==> config.mk <==
export PLATFORM = asap7
export DESIGN_NAME = pipeline_hazard_unit
export DESIGN_NICKNAME = d
export VERILOG_FILES = /design/src/rtl/pipeline_hazard_unit.sv
export SDC_FILE = /design/constraint.sdc
export NUM_CORES = 1
export LEC_CHECK = 0
export BUFFER_PORTS_ARGS = -buffer_cell BUFx2_ASAP7_75t_R
export CAP_MARGIN = 20
export CORE_MARGIN = 1.5
export CORE_UTILIZATION = 51
export CORNER = WC
export DETAILED_ROUTE_END_ITERATION = 8
export PLACE_DENSITY = 0.84
export SYNTH_ARGS = -nofsm -noshare
export SYNTH_HDL_FRONTEND = slang
export SYNTH_SLANG_ARGS = --single-unit
==> constraint.sdc <==
# times in ps, capacitances in fF
create_clock -name i_clk -period 420 [get_ports i_clk]
set_input_delay 63 -clock i_clk [delete_from_list [all_inputs] [get_ports i_clk]]
set_output_delay 63 -clock i_clk [all_outputs]
set_load 1 [all_outputs]
==> src/rtl/pipeline_hazard_unit.sv <==
// Hazard/forwarding controller for the 5-stage pipeline: tracks in-flight writers ahead of ID,
// raises load-use stalls and branch flushes, and registers per-operand forwarding selects for EX.
module pipeline_hazard_unit #(
    parameter int REG_AW   = 5,
    parameter int DEPTH    = 3,
    parameter int LOAD_LAT = 2,
    parameter int BR_STAGE = 2,
    parameter int CNT_W    = 16,
    localparam int SEL_W   = $clog2(DEPTH + 1)
) (
    input  logic              i_clk,
    input  logic              i_rst,
    input  logic              i_id_valid,
    input  logic [REG_AW-1:0] i_id_rs,
    input  logic [REG_AW-1:0] i_id_rt,
    input  logic              i_id_rs_used,
    input  logic              i_id_rt_used,
    input  logic [REG_AW-1:0] i_id_dest,
    input  logic              i_id_regwrite,
    input  logic              i_id_memread,
    input  logic              i_branch_taken,
    output logic              o_stall,
    output logic              o_flush,
    output logic [SEL_W-1:0]  o_fwd_rs,
    output logic [SEL_W-1:0]  o_fwd_rt,
    output logic [CNT_W-1:0]  o_stall_count
);

    logic              r_valid    [1:DEPTH];
    logic [REG_AW-1:0] r_dest     [1:DEPTH];
    logic              r_regwrite [1:DEPTH];
    logic              r_memread  [1:DEPTH];

    logic [SEL_W-1:0]  r_fwd_rs;
    logic [SEL_W-1:0]  r_fwd_rt;
    logic [CNT_W-1:0]  r_stall_cnt;

    logic [SEL_W-1:0]  w_sel_rs;
    logic [SEL_W-1:0]  w_sel_rt;
    logic              w_haz_rs;
    logic              w_haz_rt;
    logic              w_stall;
    logic              w_enter;

    // Scan oldest to youngest so the smallest matching entry (youngest writer) wins.
    always_comb begin
        w_sel_rs = '0;
        w_sel_rt = '0;
        w_haz_rs = 1'b0;
        w_haz_rt = 1'b0;
        for (int k = DEPTH; k >= 1; k--) begin
            if (r_valid[k] && r_regwrite[k] && i_id_rs_used &&
                (i_id_rs != '0) && (r_dest[k] == i_id_rs)) begin
                w_sel_rs = SEL_W'(k);
                w_haz_rs = r_memread[k] && (k < LOAD_LAT);
            end
            if (r_valid[k] && r_regwrite[k] && i_id_rt_used &&
                (i_id_rt != '0) && (r_dest[k] == i_id_rt)) begin
                w_sel_rt = SEL_W'(k);
                w_haz_rt = r_memread[k] && (k < LOAD_LAT);
            end
        end
    end

    assign w_stall       = i_id_valid & (w_haz_rs | w_haz_rt) & ~i_branch_taken;
    assign w_enter       = i_id_valid & ~w_stall & ~i_branch_taken;
    assign o_stall       = w_stall;
    assign o_flush       = i_branch_taken;
    assign o_fwd_rs      = r_fwd_rs;
    assign o_fwd_rt      = r_fwd_rt;
    assign o_stall_count = r_stall_cnt;

    always_ff @(posedge i_clk or posedge i_rst) begin
        if (i_rst) begin
            r_valid[1]    <= 1'b0;
            r_dest[1]     <= '0;
            r_regwrite[1] <= 1'b0;
            r_memread[1]  <= 1'b0;
        end else begin
            r_valid[1]    <= w_enter;
            r_dest[1]     <= i_id_dest;
            r_regwrite[1] <= i_id_regwrite;
            r_memread[1]  <= i_id_memread;
        end
    end

    genvar gi;
    generate
        for (gi = 2; gi <= DEPTH; gi++) begin : g_shift
            logic w_kill;
            // Entries younger than the resolving branch are wrong-path and die on a taken branch.
            if (gi < BR_STAGE) begin : g_wrong_path
                assign w_kill = i_branch_taken;
            end else begin : g_keep
                assign w_kill = 1'b0;
            end

            always_ff @(posedge i_clk or posedge i_rst) begin
                if (i_rst) begin
                    r_valid[gi]    <= 1'b0;
                    r_dest[gi]     <= '0;
                    r_regwrite[gi] <= 1'b0;
                    r_memread[gi]  <= 1'b0;
                end else begin
                    r_valid[gi]    <= r_valid[gi-1] & ~w_kill;
                    r_dest[gi]     <= r_dest[gi-1];
                    r_regwrite[gi] <= r_regwrite[gi-1];
                    r_memread[gi]  <= r_memread[gi-1];
                end
            end
        end
    endgenerate

    always_ff @(posedge i_clk or posedge i_rst) begin
        if (i_rst) begin
            r_fwd_rs <= '0;
            r_fwd_rt <= '0;
        end else if (w_enter) begin
            r_fwd_rs <= w_sel_rs;
            r_fwd_rt <= w_sel_rt;
        end else begin
            r_fwd_rs <= '0;
            r_fwd_rt <= '0;
        end
    end

    always_ff @(posedge i_clk or posedge i_rst) begin
        if (i_rst) begin
            r_stall_cnt <= '0;
        end else if (w_stall && (r_stall_cnt != {CNT_W{1'b1}})) begin
            r_stall_cnt <= r_stall_cnt + CNT_W'(1);
        end
    end

endmodule

==> results.txt, run 1 <==
- For this run, the number of Yosys warnings is 1.
- Summing all multi-input logic gate instances after layout gives 13.9 um^2.
* Power after layout: 0.000160 W
- Across the routed clock network, the largest skew measured is 10.0 ps.
- The die is 10.9 um wide.
* Wire length on M3: 332 um
* Worst max-slew margin expressed relative to the limit: 0.451
- Final setup fails: 17
- Capture point of the worst reg-to-reg path: o_stall_count[12]
- Sequential-to-total area share from yosys stat: 0.501
- Of the total power, combinational logic draws 0.174.
- Of all nets on the critical path, the largest fanout is 3.
- The number of hold violations in the final report came to 0.
- Die Height: 10.9 um
* Distinct cell type count after synthesis: 27
- Global-route wire length before repair: 1010 um
- Across all register-to-register paths, the minimum setup slack is -65 ps.
* Average footprint of a synthesized cell: 0.166 um^2
- In this run the tool buffered the top-level ports with 44 buffer cells.
- The detailed router put a total of 190 um of wire on M2.
- Counting the buffers created by CTS gives 5.
* Worst Hold Class: in2async
* Core Footprint: 59.2 um^2
- Number of max-slew violations in the final report: 0
- Weighted congestion at the end of routability-driven global placement: 0.559
- Cell depth of the worst flop-to-flop path: 8
- STA puts the critical path data required time at 476 ps.
- The run finished, with violations left.
- The worst register-to-register path begins at r_dest[14].
* Clk Latency, worst-skew pair: 84 ps
- Count of vias placed by the detailed router: 2,153
- Post-Synthesis Cell Area: 31.8 um^2
* Growth of design area from synthesis to finish: 35.7%
- Transition at the pin with the smallest max-transition slack: 176 ps
- VDD sags by at most 1.25 mV.
- Count of max-cap constraint violations: 0
- Setup Crit Path Kind: reg2reg
- CTS built an H-tree with a depth of 2.
* Unrepaired setup endpoints after global routing: yes
- Tracing the worst setup path back leads to its startpoint at r_dest[14].
- Overall die area: 119 um^2
- The worst setup path is captured at a register.
- Counting every instance in the synthesized netlist gives 191.
- Dividing the detail-routed wire length by the instance count gives 1.58 um.
* Area used by sequential logic in the layout: 15.9 um^2
- Clock share of power: 0.344
* Share of cells above drive strength 1: 0.431
- Summing all placed instances gives a cell area of 40.5 um^2.
* Number of design-rule violations left by the first detailed-router iteration: 34
- Synthesis inferred 42 register bits.
* Post-route fraction of the period consumed by the critical path: 1.16
- Detail Placement HPWL: 484 um
- Highest metal layer used by the detailed router: M5
- Overall global routing resource usage: 0.0661
- First-pass iteration count of the detailed router: 3
- Antenna violation net count after detailed routing: 0
- Utilization of the core after routing: 0.728
- Sequential Power Share: 0.482
* Initial Utilization: 0.536
- Timing-limited maximum frequency: 2.06 GHz
- Clock-pin slew on the worst setup and hold paths: 62 ps
- M4 WL post-DR: 55 um
- Switching Fraction: 0.284
* Fin worst setup slack: -65.1 ps
- The number of antenna diodes in the final layout is 0.
- Arrival @ worst endpoint: 541 ps
- CTS tree: done
- Minimum clock period after layout: 485 ps
- Vias in the first global route: 2,052
- Internal power comes to 0.000114 W.
* Routed WL: 614 um
- In this run the core area contains 28 standard-cell rows.
* CTS max path bufs: 2
- Using the TritonRoute via totals, the vias-per-cell ratio works out to 5.55.
* CP startpoint kind: register
* Sinks on Clock Net: 42
* Final Net Count: 354
* Pin count of the biggest net entering global routing: 27
* Total Neg Setup Slack: -901 ps
* Final design area excluding fillers: 43.1 um^2
* Violated checks: setup timing
- Overall overflow remaining after global route: 0
- Sw Pwr: 0.0000453 W
- PwrDens: 3710 mW/mm^2
- In this run the count of I/O pins placed on the die edge is 45.
- Fill cells in the final layout number 277.
- The analysis attributes to cell leakage a power of 459 nW.
* DRC violations left: 0
- CTS root buffer: BUFx2_ASAP7_75t_R
==> layer usage <==
layer  GRT usage  up-vias
M1             -      813
M2         0.130     1149
M3         0.142      149
M4        0.0166       42
M5        0.0316        0
M6             0        0
M7             0        -
==> layout by cell type (no fill, tap or decap), types with 2 or more instances in the layout <==
cell,instances
OAI21x1_ASAP7_75t_R,2
XOR2x1_ASAP7_75t_R,8
BUFx6f_ASAP7_75t_R,2
BUFx3_ASAP7_75t_R,4
AOI21x1_ASAP7_75t_R,3
INVx1_ASAP7_75t_R,38
TIEHIx1_ASAP7_75t_R,42
XOR2x2_ASAP7_75t_R,12
OA21x2_ASAP7_75t_R,3
XNOR2x2_ASAP7_75t_R,12
OR4x1_ASAP7_75t_R,6
AND5x1_ASAP7_75t_R,2
AND2x2_ASAP7_75t_R,4
AND5x2_ASAP7_75t_R,2
OR5x1_ASAP7_75t_R,3
NAND2x1_ASAP7_75t_R,2
XNOR2x1_ASAP7_75t_R,11
AND3x1_ASAP7_75t_R,6
DFFASRHQNx1_ASAP7_75t_R,42
BUFx2_ASAP7_75t_R,94
AND4x1_ASAP7_75t_R,12
NOR2x1_ASAP7_75t_R,10
==> synthesized netlist by cell type <==
| cell type | instances | share of area |
|---|---|---|
| XOR2x1_ASAP7_75t_R | 8 | 0.044 |
| NAND3x1_ASAP7_75t_R | 1 | 0.0051 |
| INVx1_ASAP7_75t_R | 39 | 0.054 |
| OR4x1_ASAP7_75t_R | 6 | 0.019 |
| AND4x1_ASAP7_75t_R | 13 | 0.042 |
| NAND2x1_ASAP7_75t_R | 2 | 0.0055 |
| AND2x2_ASAP7_75t_R | 4 | 0.011 |
| AND3x1_ASAP7_75t_R | 7 | 0.019 |
| XNOR2x2_ASAP7_75t_R | 12 | 0.061 |
| AO21x1_ASAP7_75t_R | 1 | 0.0028 |
| OR2x2_ASAP7_75t_R | 1 | 0.0028 |
| OAI21x1_ASAP7_75t_R | 2 | 0.0073 |
| AOI21x1_ASAP7_75t_R | 3 | 0.011 |
| OA21x2_ASAP7_75t_R | 3 | 0.0096 |
| XNOR2x1_ASAP7_75t_R | 11 | 0.061 |
| TIEHIx1_ASAP7_75t_R | 1 | 0.0014 |
| BUFx3_ASAP7_75t_R | 1 | 0.0028 |
| AND5x2_ASAP7_75t_R | 1 | 0.0092 |
| BUFx12f_ASAP7_75t_R | 1 | 0.0083 |
| AND3x2_ASAP7_75t_R | 1 | 0.0032 |
| DFFASRHQNx1_ASAP7_75t_R | 42 | 0.50 |
| OR5x1_ASAP7_75t_R | 3 | 0.011 |
| NOR2x2_ASAP7_75t_R | 1 | 0.0046 |
| BUFx2_ASAP7_75t_R | 2 | 0.0046 |
| NOR2x1_ASAP7_75t_R | 10 | 0.028 |
| AND5x1_ASAP7_75t_R | 3 | 0.011 |
| XOR2x2_ASAP7_75t_R | 12 | 0.061 |
==> sequential cells by signal (all words and copies together) (netlist names) <==
signal and flops:
r_valid 3, o_fwd_rs 2, r_dest 15, o_stall_count 16, r_regwrite 3, r_memread 1
o_fwd_rt 2
==> per-stage QoR <==
| stage | cells | worst slack (ps) | hold slack, ps |
|---|---|---|---|
| final | 388 | -65.1 | 9.92 |
| after global routing | 388 | -84.8 | 7.02 |
| after CTS | 388 | -67.2 | 9.73 |
| after detailed placement | 362 | -42.9 | 69.9 |
| after global placement | 362 | -33.9 | 69.8 |
| after floorplan | 232 | -37.6 | 44.1 |
==> worst max-delay path, stage by stage (launching register included) <==
cell and delay [ps]:
DFFASRHQNx1_ASAP7_75t_R 122, XOR2x1_ASAP7_75t_R 43, AND4x1_ASAP7_75t_R 51, AND5x2_ASAP7_75t_R 51, OA21x2_ASAP7_75t_R 41, BUFx3_ASAP7_75t_R 33, BUFx2_ASAP7_75t_R 30, AND4x1_ASAP7_75t_R 50
XNOR2x1_ASAP7_75t_R 35
==> what timing repair did <==
action                     4_1_cts  5_1_grt
pin swaps                        4        1
setup buffers                    4        0
resized for setup                6        0
hold buffers                    14        0
setup endpoints to repair       22       21
hold endpoints to repair         7        0
==> power groups by stage <==
stage / clock (W) / combinational (W) / sequential [W]
after floorplan: 0 / 0.0000169 / 0.0000791
after global placement: 0 / 0.0000252 / 0.0000791
after detailed placement: 0 / 0.0000256 / 0.0000792
after CTS: 0.0000556 / 0.0000276 / 0.0000769
after global routing: 0.0000585 / 0.0000292 / 0.0000771
final: 0.0000549 / 0.0000278 / 0.0000769
==> how the worst max path moves through the flow <==
stage	to	slack, ps
finish	o_stall_count[12]	-65
global route	o_stall	-85
CTS	o_stall	-67
detailed placement	o_stall_count[13]	-43
global placement	o_stall_count[13]	-34
floorplan	o_stall_count[10]	-38
==> logic make-up (layout without fill, tap and decap cells) <==
group,count (synthesis),count (layout),share of synthesized area
AOI/OAI and AO/OA,9,9,0.0308
xor gates and xnor gates,43,43,0.226
buffers and inverters,43,143,0.0693
DFF,42,42,0.501
other,1,42,0.00138
and+or+nand+nor,53,53,0.171
==> cell type report <==
class                      count  share of cell area
tap                           56              0.0379
sequential                    42               0.370
multi-input combinational    105               0.323
timing repair buffer          96               0.168
tie                           42              0.0426
inverter                      39              0.0399
clock inverter                 1             0.00203
clock buffer                   7              0.0173
Power figures use the tool's default switching activity.
==> inputs of run 2 (changes only) <==
- CORE_UTILIZATION: 51 -> 40
- PLACE_DENSITY: 0.84 -> 0.7
==> results.txt, run 2 (synthesis gave the netlist of run 1 again) <==
- The flow ran to the end, but the final reports show violations.
- The checks that failed: setup timing.
- The share of final-layout standard cells stronger than drive strength 1 is 0.434 (+0.00341).
- Growth of design area from synthesis to finish: 35.7% (unchanged)
- The largest net degree at the start of global routing is 27 (unchanged).
- The count of boundary I/O pins was 45 (unchanged).
* Maximum clock skew at final layout: 8.00 ps (-2.03 ps)
- M2 Wirelength: 196 um (+3.2%)
- Count of max-cap constraint violations: 0 (unchanged)
- FILL cells: 409 (+48%)
- STA classifies the critical path startpoint as a register.
* Highest-count cells in the layout ignoring fill and taps: 96 x BUFx2_ASAP7_75t_R, 42 x DFFASRHQNx1_ASAP7_75t_R, 42 x TIEHIx1_ASAP7_75t_R
- M4 usage: 0.0144 (-0.00223)
* Final Net Count: 357 (+0.85%)
- Vias in the first global route: 2,111 (+2.9%)
- Number of buffers created by CTS: 5 (unchanged)
- Peak supply drop: 1.46 mV (+17%)
- CTS max path bufs: 2 (unchanged)
* M3 Use GR: 0.116 (-0.0262)
- Fin worst setup slack: -57.3 ps (+7.77 ps)
- The tightest min-delay check is of the in2async type.
- Worst max-slew margin expressed relative to the limit: 0.445 (-0.00645)
- The routed wire length per instance was 1.48 um (-6.5%).
- Clock-pin slew on the worst setup and hold paths: 58 ps (-3 ps)
- PwrDens: 3490 mW/mm^2 (-5.9%)
- Overall die area: 142 um^2 (+20%)
* Post-route fraction of the period consumed by the critical path: 1.14 (-0.0185)
- Number of cell rows: 32 (+14%)
- The remaining global-route overflow is 0 (unchanged).
* Deepest level of the CTS H-tree: 2 (unchanged)
- The maximum clock frequency is 2.09 GHz (+1.6%).
- The clock insertion delay at the later pin of the skew report came to 81 ps (-4 ps).
- Biggest fanout along the worst timing path: 15 (+12)
* Minimum clock period after layout: 477 ps (-7.77 ps)
* Die Height: 11.9 um (+9.4%)
- Unrepaired setup endpoints after global routing: yes
- Overall global routing resource usage: 0.0540 (-0.0121)
* Post-detailed-route via-to-cell ratio: 5.35 (-3.5%)
* Number of cells after detailed placement: 376 (+3.9%)
* Utilization of the core after routing: 0.563 (-0.165)
- Fraction of M2 tracks used by global routing: 0.109 (-0.0206)
* DRC violations left: 0 (unchanged)
* Global-route wire length before repair: 950 um (-6.0%)
* Count of vias placed by the detailed router: 2,131 (-1.0%)
- The arrival time reported for the critical path endpoint was 532 ps (-9 ps).
- Core Footprint: 76.5 um^2 (+29%)
- The number of clock sinks is 42 (unchanged).
- Number of I/O port buffers: 44 (unchanged)
* Delay of the slowest critical-path stage: 121 ps (about the same)
- Slowest cell on the critical path: DFFASRHQNx1_ASAP7_75t_R
- Antenna violation net count after detailed routing: 0 (unchanged)
- Final setup fails: 17 (unchanged)
- First-pass iteration count of the detailed router: 4 (+1)
- Capturing element type of the critical path: register
- The effective utilization at floorplan is 0.415 (-0.121).
- Setup Crit Path Kind: reg2reg
* Most common cell after layout, fill and taps aside: BUFx2_ASAP7_75t_R
- The number of DRC markers in iteration 0 is 70 (+110%).
* Die X-Extent: 11.9 um (+9.4%)
- Leak pwr: 453 nW (-1.1%)
* CTS root buffer: BUFx2_ASAP7_75t_R
- The layer flagged by global routing as most heavily used is M3.
- Number of diodes added for antenna fixing: 0 (unchanged)
- The M3 wire length came to 307 um (-7.5%).
* M4 WL post-DR: 47 um (-15%)
* Flip-flop count of the largest register, all copies and words added: 16 (unchanged)
- Critical Path, Cell by Cell: XOR2x1 -> AND4x1 -> AND5x2 -> OA21x2 -> BUFx5 -> AND5x1 -> XNOR2x2
- The number of standard cells in the layout, taps in and fillers out came to 398 (+2.6%).
- The slew at the pin with the worst max-slew slack is 178 ps (+2.06 ps).
- Number of max-slew violations in the final report: 0 (unchanged)
- CTS tree: done
- The number of hold violations in the final report was 0 (unchanged).
- Detail Placement HPWL: 484 um (about the same)
- Routed WL: 589 um (-4.1%)
* Required time of the critical path: 474 ps (about the same)
- The final weighted congestion in routability-driven placement was 0.521 (-6.7%).
==> run 2: cell types whose count changed in the layout (fill, tap and decap cells not counted), sizes merged <==
cell | previous run | this run
BUF | 103 | 105
==> run 2: critical path: cells and delay by family, from the launching register on <==
kind,cells,cell delay [ps]
and+or+nand+nor,3,164
DFF,1,121
xor gates and xnor gates,2,81
buffers and inverters,1,45
AOI/OAI and AO/OA,1,39
==> run 2: timing repair <==
action | 4_1_cts | 5_1_grt
endpoints found under the hold margin | 7 | 0
pin swaps | 1 | 2
hold buffers | 14 | 0
setup buffers | 1 | 0
gates resized for setup | 1 | 3
setup endpoints to repair | 21 | 21
==> run 2: final cells by class <==
class / count / area, um^2 / area share
multi-input combinational: 105 / 13.7 / 0.319
tie: 42 / 1.84 / 0.0426
clock buffer: 6 / 0.539 / 0.0125
tap: 64 / 1.87 / 0.0433
sequential: 42 / 15.9 / 0.370
inverter: 39 / 1.72 / 0.0399
timing repair buffer: 99 / 7.39 / 0.172
clock inverter: 1 / 0.0729 / 0.00169
==> run 2: per-layer routing <==
metal  vias to the layer above  part of all wire
M2                        1175              0.33
M7                           -                 0
M3                         104              0.52
M1                         818                 -
M6                           0                 0
M5                           0             0.065
M4                          34             0.080
==> run 2: where the power goes <==
part	internal [W]	total [W]	leakage (nW)	switching, W
registers	0.0000743	0.0000769	109	0.00000250
clock network	0.0000167	0.0000457	9.08	0.0000290
logic	0.0000151	0.0000277	335	0.0000123
total	0.000106	0.000150	453	0.0000437
==> run 2: path summary, 6_finish.rpt <==
kind | slack (ps) | start | depth (start not counted) | to
max | -57 | r_dest[11] | 7 | o_stall_count[13]
min | 14 | i_rst | 2 | r_valid[2]
max reg2reg | -57 | r_dest[11] | 7 | o_stall_count[13]
min reg2reg | 71 | r_valid[2] | 1 | r_valid[1]
max in group asynchronous | 268 | i_rst | 3 | o_stall_count[13]
min in group i_clk | 23 | i_id_regwrite | 3 | r_regwrite[2]
==> run 2: through the flow <==
stage	instance area [um^2]	TNS [ps]	hold WS [ps]	total power, W	setup slack, ps
after floorplan	33.6	-390	44.1	0.0000960	-37.6
after global placement	41.2	-409	69.9	0.000105	-34.6
after detailed placement	41.2	-469	69.9	0.000105	-39.2
after CTS	43.0	-767	13.7	0.000151	-62.2
after global routing	43.1	-1039	13.3	0.000155	-76.2
final	43.1	-771	13.6	0.000150	-57.3
